### src/rtl/ifetch_refill.sv
`default_nettype none
// ============================================================================
// ifetch_refill : PC owner, ICache lookup, byte-serial miss refill and fill.
// Option macro IFETCH_REFILL_BYPASS_EN: push the refilled word to the IQ directly.
// Rev 1.0
// ============================================================================
module ifetch_refill #(
   parameter logic [31:0] RESET_PC = 32'h0
) (
   input  logic        clk,
   input  logic        rst,
   input  logic        rdy_i,
   output logic [31:0] ic_addr_o,
   input  logic        ic_hit_i,
   input  logic [31:0] ic_inst_i,
   output logic        fill_en_o,
   output logic [31:0] fill_addr_o,
   output logic [31:0] fill_inst_o,
   output logic        mem_req_o,
   output logic [31:0] mem_addr_o,
   input  logic        mem_byte_valid_i,
   input  logic [7:0]  mem_byte_i,
   input  logic        iq_full_i,
   output logic        iq_valid_o,
   output logic [31:0] iq_inst_o,
   output logic [31:0] iq_pc_o,
   input  logic        jump_en_i,
   input  logic [31:0] jump_pc_i
);

   typedef enum logic [1:0] {
      S_LOOKUP = 2'd0,
      S_REFILL = 2'd1,
      S_FILL   = 2'd2
   } state_t;

   state_t      state_q, state_d;
   logic [31:0] pc_q, pc_d;
   logic [1:0]  cnt_q, cnt_d;
   logic [23:0] word_q, word_d;
   logic        mem_req_q, mem_req_d;
   logic [31:0] mem_addr_q, mem_addr_d;
   logic        fill_en_q, fill_en_d;
   logic [31:0] fill_addr_q, fill_addr_d;
   logic [31:0] fill_inst_q, fill_inst_d;
   logic        iq_valid_q, iq_valid_d;
   logic [31:0] iq_inst_q, iq_inst_d;
   logic [31:0] iq_pc_q, iq_pc_d;

   // Strobes stay pending in their registers during a freeze and are masked
   // here, so each one reaches the consumer exactly once when rdy returns.
   assign ic_addr_o   = pc_q;
   assign fill_en_o   = fill_en_q & rdy_i;
   assign iq_valid_o  = iq_valid_q & rdy_i;
   assign fill_addr_o = fill_addr_q;
   assign fill_inst_o = fill_inst_q;
   assign mem_req_o   = mem_req_q;
   assign mem_addr_o  = mem_addr_q;
   assign iq_inst_o   = iq_inst_q;
   assign iq_pc_o     = iq_pc_q;

   always_comb begin
      state_d     = state_q;
      pc_d        = pc_q;
      cnt_d       = cnt_q;
      word_d      = word_q;
      mem_req_d   = mem_req_q;
      mem_addr_d  = mem_addr_q;
      fill_en_d   = fill_en_q;
      fill_addr_d = fill_addr_q;
      fill_inst_d = fill_inst_q;
      iq_valid_d  = iq_valid_q;
      iq_inst_d   = iq_inst_q;
      iq_pc_d     = iq_pc_q;
      if (rdy_i) begin
         fill_en_d  = 1'b0;
         iq_valid_d = 1'b0;
         if (jump_en_i) begin
            pc_d      = {jump_pc_i[31:2], 2'b00};
            state_d   = S_LOOKUP;
            mem_req_d = 1'b0;
            cnt_d     = 2'd0;
         end else begin
            case (state_q)
               S_LOOKUP: begin
                  if (ic_hit_i) begin
                     if (!iq_full_i) begin
                        iq_valid_d = 1'b1;
                        iq_inst_d  = ic_inst_i;
                        iq_pc_d    = pc_q;
                        pc_d       = pc_q + 32'd4;
                     end
                  end else begin
                     state_d    = S_REFILL;
                     mem_req_d  = 1'b1;
                     cnt_d      = 2'd0;
                     mem_addr_d = {pc_q[31:2], 2'b00};
                  end
               end
               S_REFILL: begin
                  if (mem_byte_valid_i) begin
                     if (cnt_q == 2'd3) begin
                        state_d     = S_FILL;
                        mem_req_d   = 1'b0;
                        cnt_d       = 2'd0;
                        fill_en_d   = 1'b1;
                        fill_addr_d = pc_q;
                        fill_inst_d = {mem_byte_i, word_q};
`ifdef IFETCH_REFILL_BYPASS_EN
                        if (!iq_full_i) begin
                           iq_valid_d = 1'b1;
                           iq_inst_d  = {mem_byte_i, word_q};
                           iq_pc_d    = pc_q;
                           pc_d       = pc_q + 32'd4;
                        end
`endif
                     end else begin
                        case (cnt_q)
                           2'd0:    word_d[7:0]   = mem_byte_i;
                           2'd1:    word_d[15:8]  = mem_byte_i;
                           default: word_d[23:16] = mem_byte_i;
                        endcase
                        cnt_d = cnt_q + 2'd1;
                     end
                  end
               end
               S_FILL:  state_d = S_LOOKUP;
               default: state_d = S_LOOKUP;
            endcase
         end
      end
   end

   always_ff @(posedge clk) begin
      if (rst) begin
         state_q     <= S_LOOKUP;
         pc_q        <= RESET_PC;
         cnt_q       <= 2'd0;
         word_q      <= 24'd0;
         mem_req_q   <= 1'b0;
         mem_addr_q  <= 32'd0;
         fill_en_q   <= 1'b0;
         fill_addr_q <= 32'd0;
         fill_inst_q <= 32'd0;
         iq_valid_q  <= 1'b0;
         iq_inst_q   <= 32'd0;
         iq_pc_q     <= 32'd0;
      end else begin
         state_q     <= state_d;
         pc_q        <= pc_d;
         cnt_q       <= cnt_d;
         word_q      <= word_d;
         mem_req_q   <= mem_req_d;
         mem_addr_q  <= mem_addr_d;
         fill_en_q   <= fill_en_d;
         fill_addr_q <= fill_addr_d;
         fill_inst_q <= fill_inst_d;
         iq_valid_q  <= iq_valid_d;
         iq_inst_q   <= iq_inst_d;
         iq_pc_q     <= iq_pc_d;
      end
   end

endmodule
`default_nettype wire

### config.mk
export PLATFORM = ihp-sg13g2
export DESIGN_NAME = ifetch_refill
export DESIGN_NICKNAME = d
export VERILOG_FILES = /design/src/rtl/ifetch_refill.sv
export SDC_FILE = /design/constraint.sdc
export NUM_CORES = 1
export LEC_CHECK = 0
export BUFFER_PORTS_ARGS = -buffer_cell sg13g2_buf_2
export CAP_MARGIN = 20
export CORE_MARGIN = 25
export CORE_UTILIZATION = 54
export CTS_CLUSTER_DIAMETER = 200
export DETAILED_ROUTE_END_ITERATION = 7
export GPL_TIMING_DRIVEN = 0
export PLACE_DENSITY = 0.89
export SLEW_MARGIN = 20
export SYNTH_ARGS = -nofsm -noshare
export SYNTH_HDL_FRONTEND = slang
export SYNTH_SLANG_ARGS = --single-unit
### constraint.sdc
create_clock -name clk -period 1.5 [get_ports clk]
set_input_delay 0.15 -clock clk [delete_from_list [all_inputs] [get_ports clk]]
set_output_delay 0.15 -clock clk [all_outputs]
set_load 0.02 [all_outputs]
==> results.json, run 1 <==
{
  "status": "finished, final reports clean",
  "gp_congestion": 0.558,
  "grt_pass1_wl_microns": 79200,
  "ys_seq_area_share_pct": 55.6,
  "n_fill_cell": 1529,
  "drv_fanout": 0,
  "firstDrtPassIters": 4,
  "grt_use_total_pct": 12.6,
  "cts_made_buffers": 32,
  "placed_area_sq_um": 23500,
  "root_buffer": "buf_8",
  "final_common_cell": "nand2_1",
  "path_class": "flip-flop to flip-flop",
  "drive_gt1_share_pct": 23.3,
  "critPathArrivalTime_ps": 1620,
  "die_h_microns": 237,
  "p_leak_nw": 745,
  "place.port_buffers": 260,
  "die_x_microns": 237,
  "fp-row-count": 49,
  "overflow": 0,
  "initial_utilization_pct": 54.7,
  "ys_seq_elements": 215,
  "syn_to_final_growth_pct": 34.3,
  "wl_per_cell_microns": 31.3,
  "detail-route-antenna-nets": 0,
  "final_max_slew_viol_count": 0,
  "synthFlopType": "dfrbpq_1",
  "route.detailed.drc": 0,
  "worstPathRequired_ps": 1670,
  "grt_max_degree": 9,
  "clk_path_buf_depth": 3,
  "whs_ps": 20.9,
  "taps": 0,
  "dieArea_sq_um": 56300,
  "vias": 10542,
  "ios": 274,
  "crit_fanout": 8,
  "powerDensity_nw_per_um2": 525,
  "fin_setup_tns_ps": 0,
  "cts_tree": "done",
  "diodes": 0,
  "wl_microns": 55800,
  "setup_viol": 0,
  "netlist_area_sq_um": 18900,
  "hold_violations": 0,
  "fin_area_sq_um": 25400,
  "peakVddDrop_mv": 15.6,
  "grt_pass1_vias": 10037,
  "min_period_over_period_pct": 96.7,
  "via_per_inst": 5.91,
  "final.setup_skew_ps": 16.3,
  "end_kind": "flip-flop",
  "total_power_mw": 13.3,
  "synthCells": 1159,
  "postSynthAreaPerCell_sq_um": 16.3,
  "nets": 1863,
  "cts_sinks": 215,
  "clkLatencyLatePin_ps": 310,
  "setup.worst_path.start_class": "flip-flop",
  "core_sq_um": 34600,
  "fmax_mhz": 690,
  "clkTransAtPathRegs_ps": 30,
  "h-tree-depth": 2,
  "hold_path.class": "primary input to flip-flop",
  "relSlewSlack_pct": 85.6,
  "fin_crit_ps": 1450,
  "yosysUniqueCellTypes": 35,
  "tightestPinTransition_ps": 360,
  "ys_warn_count": 1,
  "dp_hpwl_microns": 44400,
  "drv_cap": 0,
  "antenna_found_initial": 0,
  "mostFrequentLayoutCells": "nand2_1, buf_2, tiehi, dfrbpq_1, a21oi_1",
  "drt_iter0_drc": 850
}
-- Yosys cell counts, types with 10 or more instances --
| cell type | instances | share of area, % |
|---|---|---|
| dfrbpq_1 | 215 | 56 |
| buf_2 | 40 | 1.9 |
| nand4_1 | 24 | 1.4 |
| nor3_1 | 10 | 0.48 |
| buf_4 | 11 | 0.84 |
| nand3_1 | 24 | 1.2 |
| and2_1 | 15 | 0.72 |
| mux2_1 | 16 | 1.5 |
| o21ai_1 | 27 | 1.3 |
| inv_1 | 17 | 0.49 |
| buf_1 | 65 | 2.5 |
| nand2_1 | 361 | 14 |
| nand2b_1 | 23 | 1.1 |
| a21oi_1 | 208 | 10 |
| nor2_1 | 27 | 1.0 |
-- registers in the layout, summed over array words and instances (netlist names), 2 cells and up --
register,flops
cnt_q,2
fill_addr_o,30
fill_inst_o,32
ic_addr_o,30
iq_inst_o,32
iq_pc_o,30
mem_addr_o,30
state_q,2
word_q,24
-- per-layer routing --
metal / vias up / GRT usage, % / wire length (microns)
Metal5: - / 0 / 290
Metal4: 47 / 0.571 / 4210
Metal3: 619 / 18.0 / 22000
Metal2: 4828 / 33.6 / 29300
Metal1: 5048 / - / -
-- critical path: stages (launching register included) --
cell and delay (ps):
dfrbpq_1 200, buf_8 90, buf_8 80, nand3_1 110, buf_8 110, nor4_2 160, buf_2 150, nand4_1 150
mux2_1 190, o21ai_1 80
-- timing repair --
item	CTS	global route
pin swaps	4	9
endpoints found under the hold margin	1	2
hold buffers	1	2
gates resized for setup	30	60
endpoints found under the setup margin	138	167
setup buffers	6	16
-- worst paths after layout --
check,endpoint,start,slack [ps],cells after the start
min,iq_inst_o[29]$_SDFFE_PP0P_,ic_inst_i[29],20,3
max,ic_addr_o[28]$_SDFFE_PP0P_,ic_addr_o[2]$_SDFFE_PP0P_,50,9
max reg2reg,ic_addr_o[28]$_SDFFE_PP0P_,ic_addr_o[2]$_SDFFE_PP0P_,50,9
min reg2reg,fill_inst_o[18]$_SDFFE_PP0P_,word_q[18]$_SDFFE_PP0P_,290,2
-- where the power goes --
part / switching [mW] / internal (mW)
Sequential: 0.0327 / 7.87
Combinational: 0.539 / 0.284
Clock: 1.68 / 2.94
-- logic make-up (layout without fill, tap and decap cells) --
family          count (synthesis)  in the layout  share of synthesized area [%]
compound gates                256            256                           12.7
flops                         215            215                           55.6
other cells                     2            223                         0.0767
buf+inv                       143            547                           7.28
mux                            16             16                           1.53
simple gates                  527            527                           22.8
-- cell type report --
type / count / area, sq um / share of cell area [%]
inverters: 17 / 92.5 / 0.364
plain buffers: 122 / 1220 / 4.82
clock inverters: 1 / 5.44 / 0.0214
flip-flops and latches: 215 / 10500 / 41.5
tie cells: 223 / 1620 / 6.37
repair buffers: 374 / 3520 / 13.8
clock buffers: 33 / 1390 / 5.46
multi-input cells: 799 / 7030 / 27.7
-- stage by stage --
step	setup WS (ps)	util, %	cells
2_1_floorplan	166	-	1380
3_3_place_gp	15.0	66.2	1640
3_5_place_dp	-321	68.1	1729
4_1_cts	1.55	72.5	1770
5_1_grt	-23.9	73.5	1784
6_report	50.1	73.5	1784
Note: power is estimated with default switching activity, not from simulation.
==> inputs of run 2 (changes only) <==
--- a/config.mk
+++ b/config.mk
@@ -8,11 +8,11 @@
 export BUFFER_PORTS_ARGS = -buffer_cell sg13g2_buf_2
 export CAP_MARGIN = 20
 export CORE_MARGIN = 25
-export CORE_UTILIZATION = 54
+export CORE_UTILIZATION = 40
 export CTS_CLUSTER_DIAMETER = 200
 export DETAILED_ROUTE_END_ITERATION = 7
 export GPL_TIMING_DRIVEN = 0
-export PLACE_DENSITY = 0.89
+export PLACE_DENSITY = 0.7
 export SLEW_MARGIN = 20
 export SYNTH_ARGS = -nofsm -noshare
 export SYNTH_HDL_FRONTEND = slang
==> run 2 against run 1 <==
Compared with the run above: power grew 0.21%; non-clock buffer count grew 12; largest cell class unchanged; clock power is essentially flat; combinational power grew 2%; core utilization shrank 19 points; critical path type unchanged; clock skew shrank 5.7 ps; critical endpoint is now ic_addr_o[22]$_SDFFE_PP0P_; register-to-register slack is essentially flat; global-route usage shrank 2.5 points.
==> results.json, run 2 (synthesis results as in run 1) <==
{
  "worstPathRequired_ps": 1640,
  "use_metal3_pct": 15.7,
  "critPathArrivalTime_ps": 1600,
  "setup.worst_path.start_class": "flip-flop",
  "total_power_mw": 13.4,
  "ios": 274,
  "end_kind": "flip-flop",
  "crit_fanout": 8,
  "status": "finished, final reports clean",
  "rsz0062_at_grt": "false",
  "diodes": 0,
  "cp-startpoint": "ic_addr_o[2]$_SDFFE_PP0P_",
  "use_metal2_pct": 25.8,
  "wl_microns": 56900,
  "drv_cap": 0,
  "clkLatencyLatePin_ps": 310,
  "clkTransAtPathRegs_ps": 30,
  "cp_top_family": "simple AND/OR/NAND/NOR gates",
  "regToRegSetupSlack_ps": 50,
  "via_per_inst": 5.69,
  "die_x_microns": 268,
  "drt_iter0_drc": 815,
  "initial_utilization_pct": 40.5,
  "die_h_microns": 268,
  "dp_hpwl_microns": 45900,
  "fp-row-count": 57,
  "sequentialPowerShare_pct": 59.1,
  "overflow": 0,
  "syn_to_final_growth_pct": 34.7,
  "relSlewSlack_pct": 83.3,
  "final_core_util_pct": 54.6,
  "gr-usage-metal4_pct": 0.160,
  "grt_pass1_wl_microns": 81900,
  "pwr-share-clk_pct": 34.6,
  "clk_path_buf_depth": 3,
  "critPathBufInv": 3,
  "root_buffer": "buf_8",
  "core_sq_um": 46700,
  "h-tree-depth": 2,
  "hold_path.class": "primary input to flip-flop",
  "p_int_mw": 11.1,
  "rr_startpoint": "ic_addr_o[2]$_SDFFE_PP0P_",
  "antenna_found_initial": 0,
  "mostFrequentLayoutCells": "nand2_1, buf_2, tiehi, dfrbpq_1, a21oi_1",
  "place.port_buffers": 260,
  "powerDensity_nw_per_um2": 524,
  "hp-start": "ic_inst_i[21]",
  "cts_sinks": 215,
  "sw_frac_of_total_pct": 16.9,
  "critical-path-max-stage-delay_ps": 200,
  "firstDrtPassIters": 5,
  "path_class": "flip-flop to flip-flop",
  "grt_busiest_layer": "Metal2",
  "route.detailed.drc": 0,
  "hold_violations": 0,
  "grt_pass1_vias": 10173,
  "gp_congestion": 0.553,
  "p_leak_nw": 1460,
  "tightestPinTransition_ps": 419,
  "switching_power_mw": 2.26,
  "endpoint": "ic_addr_o[22]$_SDFFE_PP0P_",
  "reg2reg_depth": 8,
  "drv_fanout": 0,
  "vias": 10219,
  "wl_per_cell_microns": 31.7,
  "fmax_mhz": 689,
  "pwr-share-comb_pct": 6.3,
  "detail-route-antenna-nets": 0,
  "min_period_over_period_pct": 96.8,
  "drive_gt1_share_pct": 23.3,
  "cp_cell_sequence": "buf_4 -> buf_2 -> nand3_1 -> buf_4 -> nor4_2 -> and3_2 -> a221oi_1 -> a221oi_1",
  "cp_num_cells": 8,
  "cts_made_buffers": 32,
  "slowest_stage": "and3_2",
  "fin_crit_ps": 1450,
  "nets": 1875,
  "taps": 0,
  "cts_tree": "done",
  "dieArea_sq_um": 71600,
  "final_max_slew_viol_count": 0,
  "grt_max_degree": 9,
  "r2r-end": "ic_addr_o[22]$_SDFFE_PP0P_",
  "peakVddDrop_mv": 28.1,
  "final_common_cell": "nand2_1",
  "setup_viol": 0,
  "grt_use_total_pct": 10.1,
  "final.setup_skew_ps": 10.6
}
[run 2: changes by cell type in the layout (fill, tap and decap cells not counted), sizes merged]
cell	change
buf	-1
dlygate4sd3	+13
[run 2: worst min path at each step]
stage | to | slack, ps | depth (start not counted)
after floorplan | fill_inst_o[24]$_SDFFE_PP0P_ | 260 | 2
after global placement | fill_inst_o[2]$_SDFFE_PP0P_ | 280 | 2
after detailed placement | iq_pc_o[13]$_SDFFE_PP0P_ | 290 | 2
after CTS | iq_inst_o[5]$_SDFFE_PP0P_ | 0.5 | 3
after global routing | iq_inst_o[24]$_SDFFE_PP0P_ | 4 | 3
final | iq_inst_o[21]$_SDFFE_PP0P_ | 20 | 3
[run 2: cell type report]
class                           count  area, sq um
Fill cell                        2673        21200
Sequential cell                   215        10500
Multi-Input combinational cell    799         7030
Timing Repair Buffer              384         3620
Tie cell                          223         1620
Clock buffer                       33         1390
Buffer                            124         1220
Inverter                           17         92.5
Clock inverter                      1         5.44
[run 2: what timing repair did]
action,in CTS,in global routing
setup buffers,6,13
gates resized for setup,25,53
hold endpoints to repair,16,0
setup endpoints to repair,132,153
cloned,0,0
hold buffers,16,0
pin swaps,4,11
[run 2: power groups by stage]
stage	sequential (mW)	clock, mW	combinational, mW
2_1_floorplan	8.01	0	0.376
3_3_place_gp	7.96	0	0.723
3_5_place_dp	7.97	0	0.784
4_1_cts	7.90	4.68	0.816
5_1_grt	7.90	4.87	0.921
6_report	7.90	4.63	0.842
[run 2: tightest hold or removal path, stage by stage]
cell and delay [ps]:
buf_2 60, nand2_1 30, a21oi_1 50
[run 2: metal layers]
| layer | routed length (microns) | share of wire [%] |
|---|---|---|
| Metal5 | 93 | 0.16 |
| Metal4 | 2530 | 4.4 |
| Metal2 | 29800 | 52 |
| Metal3 | 24500 | 43 |
[run 2: metrics by stage]
step	TNS [ps]	hold slack (ps)	std cells	worst slack [ps]	instance area, sq um
floorplan	0	256	1380	166	20500
global placement	-17.2	278	1640	-17.2	22900
detailed placement	-28740	289	1729	-364	23500
CTS	0	0.544	1785	2.26	25300
global route	0	3.85	1796	2.91	25500
finish	0	24.4	1796	47.8	25500
==> inputs of run 3 (changes only) <==
--- a/config.mk
+++ b/config.mk
@@ -5,14 +5,14 @@
 export SDC_FILE = /design/constraint.sdc
 export NUM_CORES = 1
 export LEC_CHECK = 0
+export ABC_AREA = 1
 export BUFFER_PORTS_ARGS = -buffer_cell sg13g2_buf_2
 export CAP_MARGIN = 20
 export CORE_MARGIN = 25
 export CORE_UTILIZATION = 40
 export CTS_CLUSTER_DIAMETER = 200
 export DETAILED_ROUTE_END_ITERATION = 7
-export GPL_TIMING_DRIVEN = 0
-export PLACE_DENSITY = 0.7
+export PLACE_DENSITY = 0.71
 export SLEW_MARGIN = 20
 export SYNTH_ARGS = -nofsm -noshare
 export SYNTH_HDL_FRONTEND = slang
==> run 3 against run 2 <==
Compared with the run above: hold slack improved by 32 ps; power increased by 0.87%; cell count decreased by 5.4%; the flow now finishes with violations (setup timing); sequential share of layout area increased by 2.9 points; count of clock-buffer cells in the layout unchanged; largest cell class unchanged; highest routed layer is now Metal4.
==> results.json, run 3 <==
{
  "synth_comb_area_leader": "compound AO/OA/AOI/OAI gates",
  "dieArea_sq_um": 68400,
  "ys_seq_area_share_pct": 58.8,
  "critPathBufInv": 2,
  "violations": "setup timing",
  "clk_path_buf_depth": 3,
  "dp_hpwl_microns": 35100,
  "wl_microns": 43600,
  "cp-startpoint": "ic_addr_o[4]$_SDFFE_PP0P_",
  "path_class": "flip-flop to flip-flop",
  "fin_setup_tns_ps": -5830,
  "worstPathRequired_ps": 1680,
  "peakVddDrop_mv": 6.84,
  "route.detailed.drc": 0,
  "end_kind": "flip-flop",
  "drv_fanout": 0,
  "initial_utilization_pct": 40.9,
  "h-tree-depth": 2,
  "synthFlopType": "dfrbpq_1",
  "cp_top_family": "simple AND/OR/NAND/NOR gates",
  "yosysMostFrequentCell": "a21oi_1",
  "rsz0062_at_grt": "true",
  "cts_made_buffers": 32,
  "synthMuxAreaShare_pct": 0,
  "final_common_cell": "buf_2",
  "ctsHoldBuffers": 0,
  "drt_iter0_drc": 399,
  "critPathArrivalTime_ps": 2250,
  "synth-xor-area-share_pct": 0.811,
  "die_h_microns": 262,
  "rr_startpoint": "ic_addr_o[4]$_SDFFE_PP0P_",
  "grt_use_total_pct": 8.14,
  "hp-start": "ic_inst_i[7]",
  "gp_congestion": 0.614,
  "antenna_found_initial": 0,
  "ios": 274,
  "nets": 1778,
  "diodes": 0,
  "drive_gt1_share_pct": 20.1,
  "fmax_mhz": 482,
  "yosysUniqueCellTypes": 28,
  "clkLatencyLatePin_ps": 300,
  "mostFrequentLayoutCells": "buf_2, a21oi_1, inv_1, tiehi, dfrbpq_1",
  "p_leak_nw": 1370,
  "min_path_cells": 3,
  "via_per_inst": 5.14,
  "netlist_area_sq_um": 17900,
  "synth.top_cell.area_share_pct": 58.8,
  "final.setup_skew_ps": 7.36,
  "worst_slack_ps": -574,
  "r2r-end": "ic_addr_o[27]$_SDFFE_PP0P_",
  "wl_per_cell_microns": 25.7,
  "min_period_over_period_pct": 138,
  "critical-path-max-stage-delay_ps": 210,
  "overflow": 0,
  "grt_pass1_vias": 8932,
  "die_x_microns": 262,
  "cts_tree": "done",
  "setup_viol": 16,
  "placedCellCount": 1656,
  "taps": 0,
  "endpoint": "ic_addr_o[27]$_SDFFE_PP0P_",
  "setup.worst_path.start_class": "flip-flop",
  "clkTransAtPathRegs_ps": 30,
  "whs_ps": 56.3,
  "slowest_stage": "dfrbpq_2",
  "synthDominantAreaCellType": "dfrbpq_1",
  "status": "complete, but fails checks",
  "grt_pass1_wl_microns": 64700,
  "synth_top_cells_by_area": "dfrbpq_1, a21oi_1, o21ai_1",
  "firstDrtPassIters": 4,
  "drv_cap": 0,
  "fin_crit_ps": 2070,
  "detail-route-antenna-nets": 0,
  "final_max_slew_viol_count": 0,
  "synth_common_cells": "a21oi_1, inv_1, dfrbpq_1",
  "stdcell_count": 1699,
  "wl_metal3_microns": 20100,
  "grt_max_degree": 9,
  "cp_num_cells": 15,
  "relSlewSlack_pct": 90.5,
  "powerDensity_nw_per_um2": 566,
  "n_fill_cell": 2476,
  "wl_metal2_microns": 23000,
  "syn_to_final_growth_pct": 33.3,
  "synth-simple-area-share_pct": 4.82,
  "place.port_buffers": 263,
  "cp_cell_sequence": "inv_8 -> nor3_2 -> nand4_1 -> nor3_2 -> nand4_1 -> nor3_2 -> nand4_1 -> nor3_2 -> nand4_1 -> nor3_2 -> buf_2 -> nand2_2 -> xnor2_1 -> o21ai_1 -> a21oi_1",
  "regToRegSetupSlack_ps": -570,
  "root_buffer": "buf_8",
  "crit_top_cell": "nor3_2",
  "fp-row-count": 55,
  "postSynthAreaPerCell_sq_um": 16.2,
  "synth-compound-area-share_pct": 23.7,
  "ys_warn_count": 1,
  "core_sq_um": 43800,
  "cts_sinks": 215,
  "vias": 8725,
  "tightestPinTransition_ps": 238,
  "reg2reg_depth": 15,
  "synthCells": 1108,
  "hold_path.class": "primary input to flip-flop",
  "hold_violations": 0,
  "dr_wl_metal4_microns": 542,
  "ys_seq_elements": 215,
  "crit_fanout": 4
}
## run 3: where the power goes
group	internal, mW	switching, mW
combinational	0.293	0.561
clock	2.94	1.65
sequential	7.98	0.0694
## run 3: cells by family after synthesis
| family | after synthesis |
|---|---|
| xor+xnor | 10 |
| compound gates | 456 |
| buf+inv | 327 |
| simple gates | 98 |
| flops | 215 |
| other cells | 2 |
## run 3: what timing repair did
action / CTS / global route
pin swaps: 0 / 4
endpoints found under the setup margin: 15 / 38
resized for setup: 1 / 9
setup buffers: 6 / 9
## run 3: how the worst min path moves through the flow
stage                                         to
global route           iq_inst_o[7]$_SDFFE_PP0P_
finish                 iq_inst_o[7]$_SDFFE_PP0P_
CTS                   iq_inst_o[23]$_SDFFE_PP0P_
floorplan             ic_addr_o[11]$_SDFFE_PP0P_
global placement     fill_addr_o[4]$_SDFFE_PP0P_
detailed placement  fill_inst_o[17]$_SDFFE_PP0P_
## run 3: tightest hold or removal path: cells and delay by family
kind | cells | cell delay (ps)
AO/OA/AOI/OAI | 2 | 120
buffers and inverters | 1 | 60
## run 3: stage by stage
stage               cell area [sq um]  utilization (%)  worst slack (ps)  power [mW]
global placement                22400             51.0              -559        8.93
detailed placement              22400             51.0              -604        8.95
floorplan                       19500                -              -796        8.58
CTS                             23800             54.3              -600        13.6
global route                    23900             54.5              -796        13.9
finish                          23900             54.5              -574        13.5
## run 3: layout make-up
cell class,instances,area (sq um),share of cell area (%)
Timing Repair Buffer,446,3840,16.1
Clock inverter,1,5.44,0.0228
Tie cell,223,1620,6.78
Multi-Input combinational cell,564,5270,22.1
Clock buffer,33,1390,5.82
Sequential cell,215,10500,44.2
Inverter,217,1190,5.00
## run 3: metal layers
layer / up-vias / share of wire, % / GRT usage (%)
Metal5: - / 0 / 0
Metal3: 118 / 46 / 13.5
Metal4: 0 / 1.2 / 0
Metal1: 4727 / - / -
Metal2: 3880 / 53 / 19.7
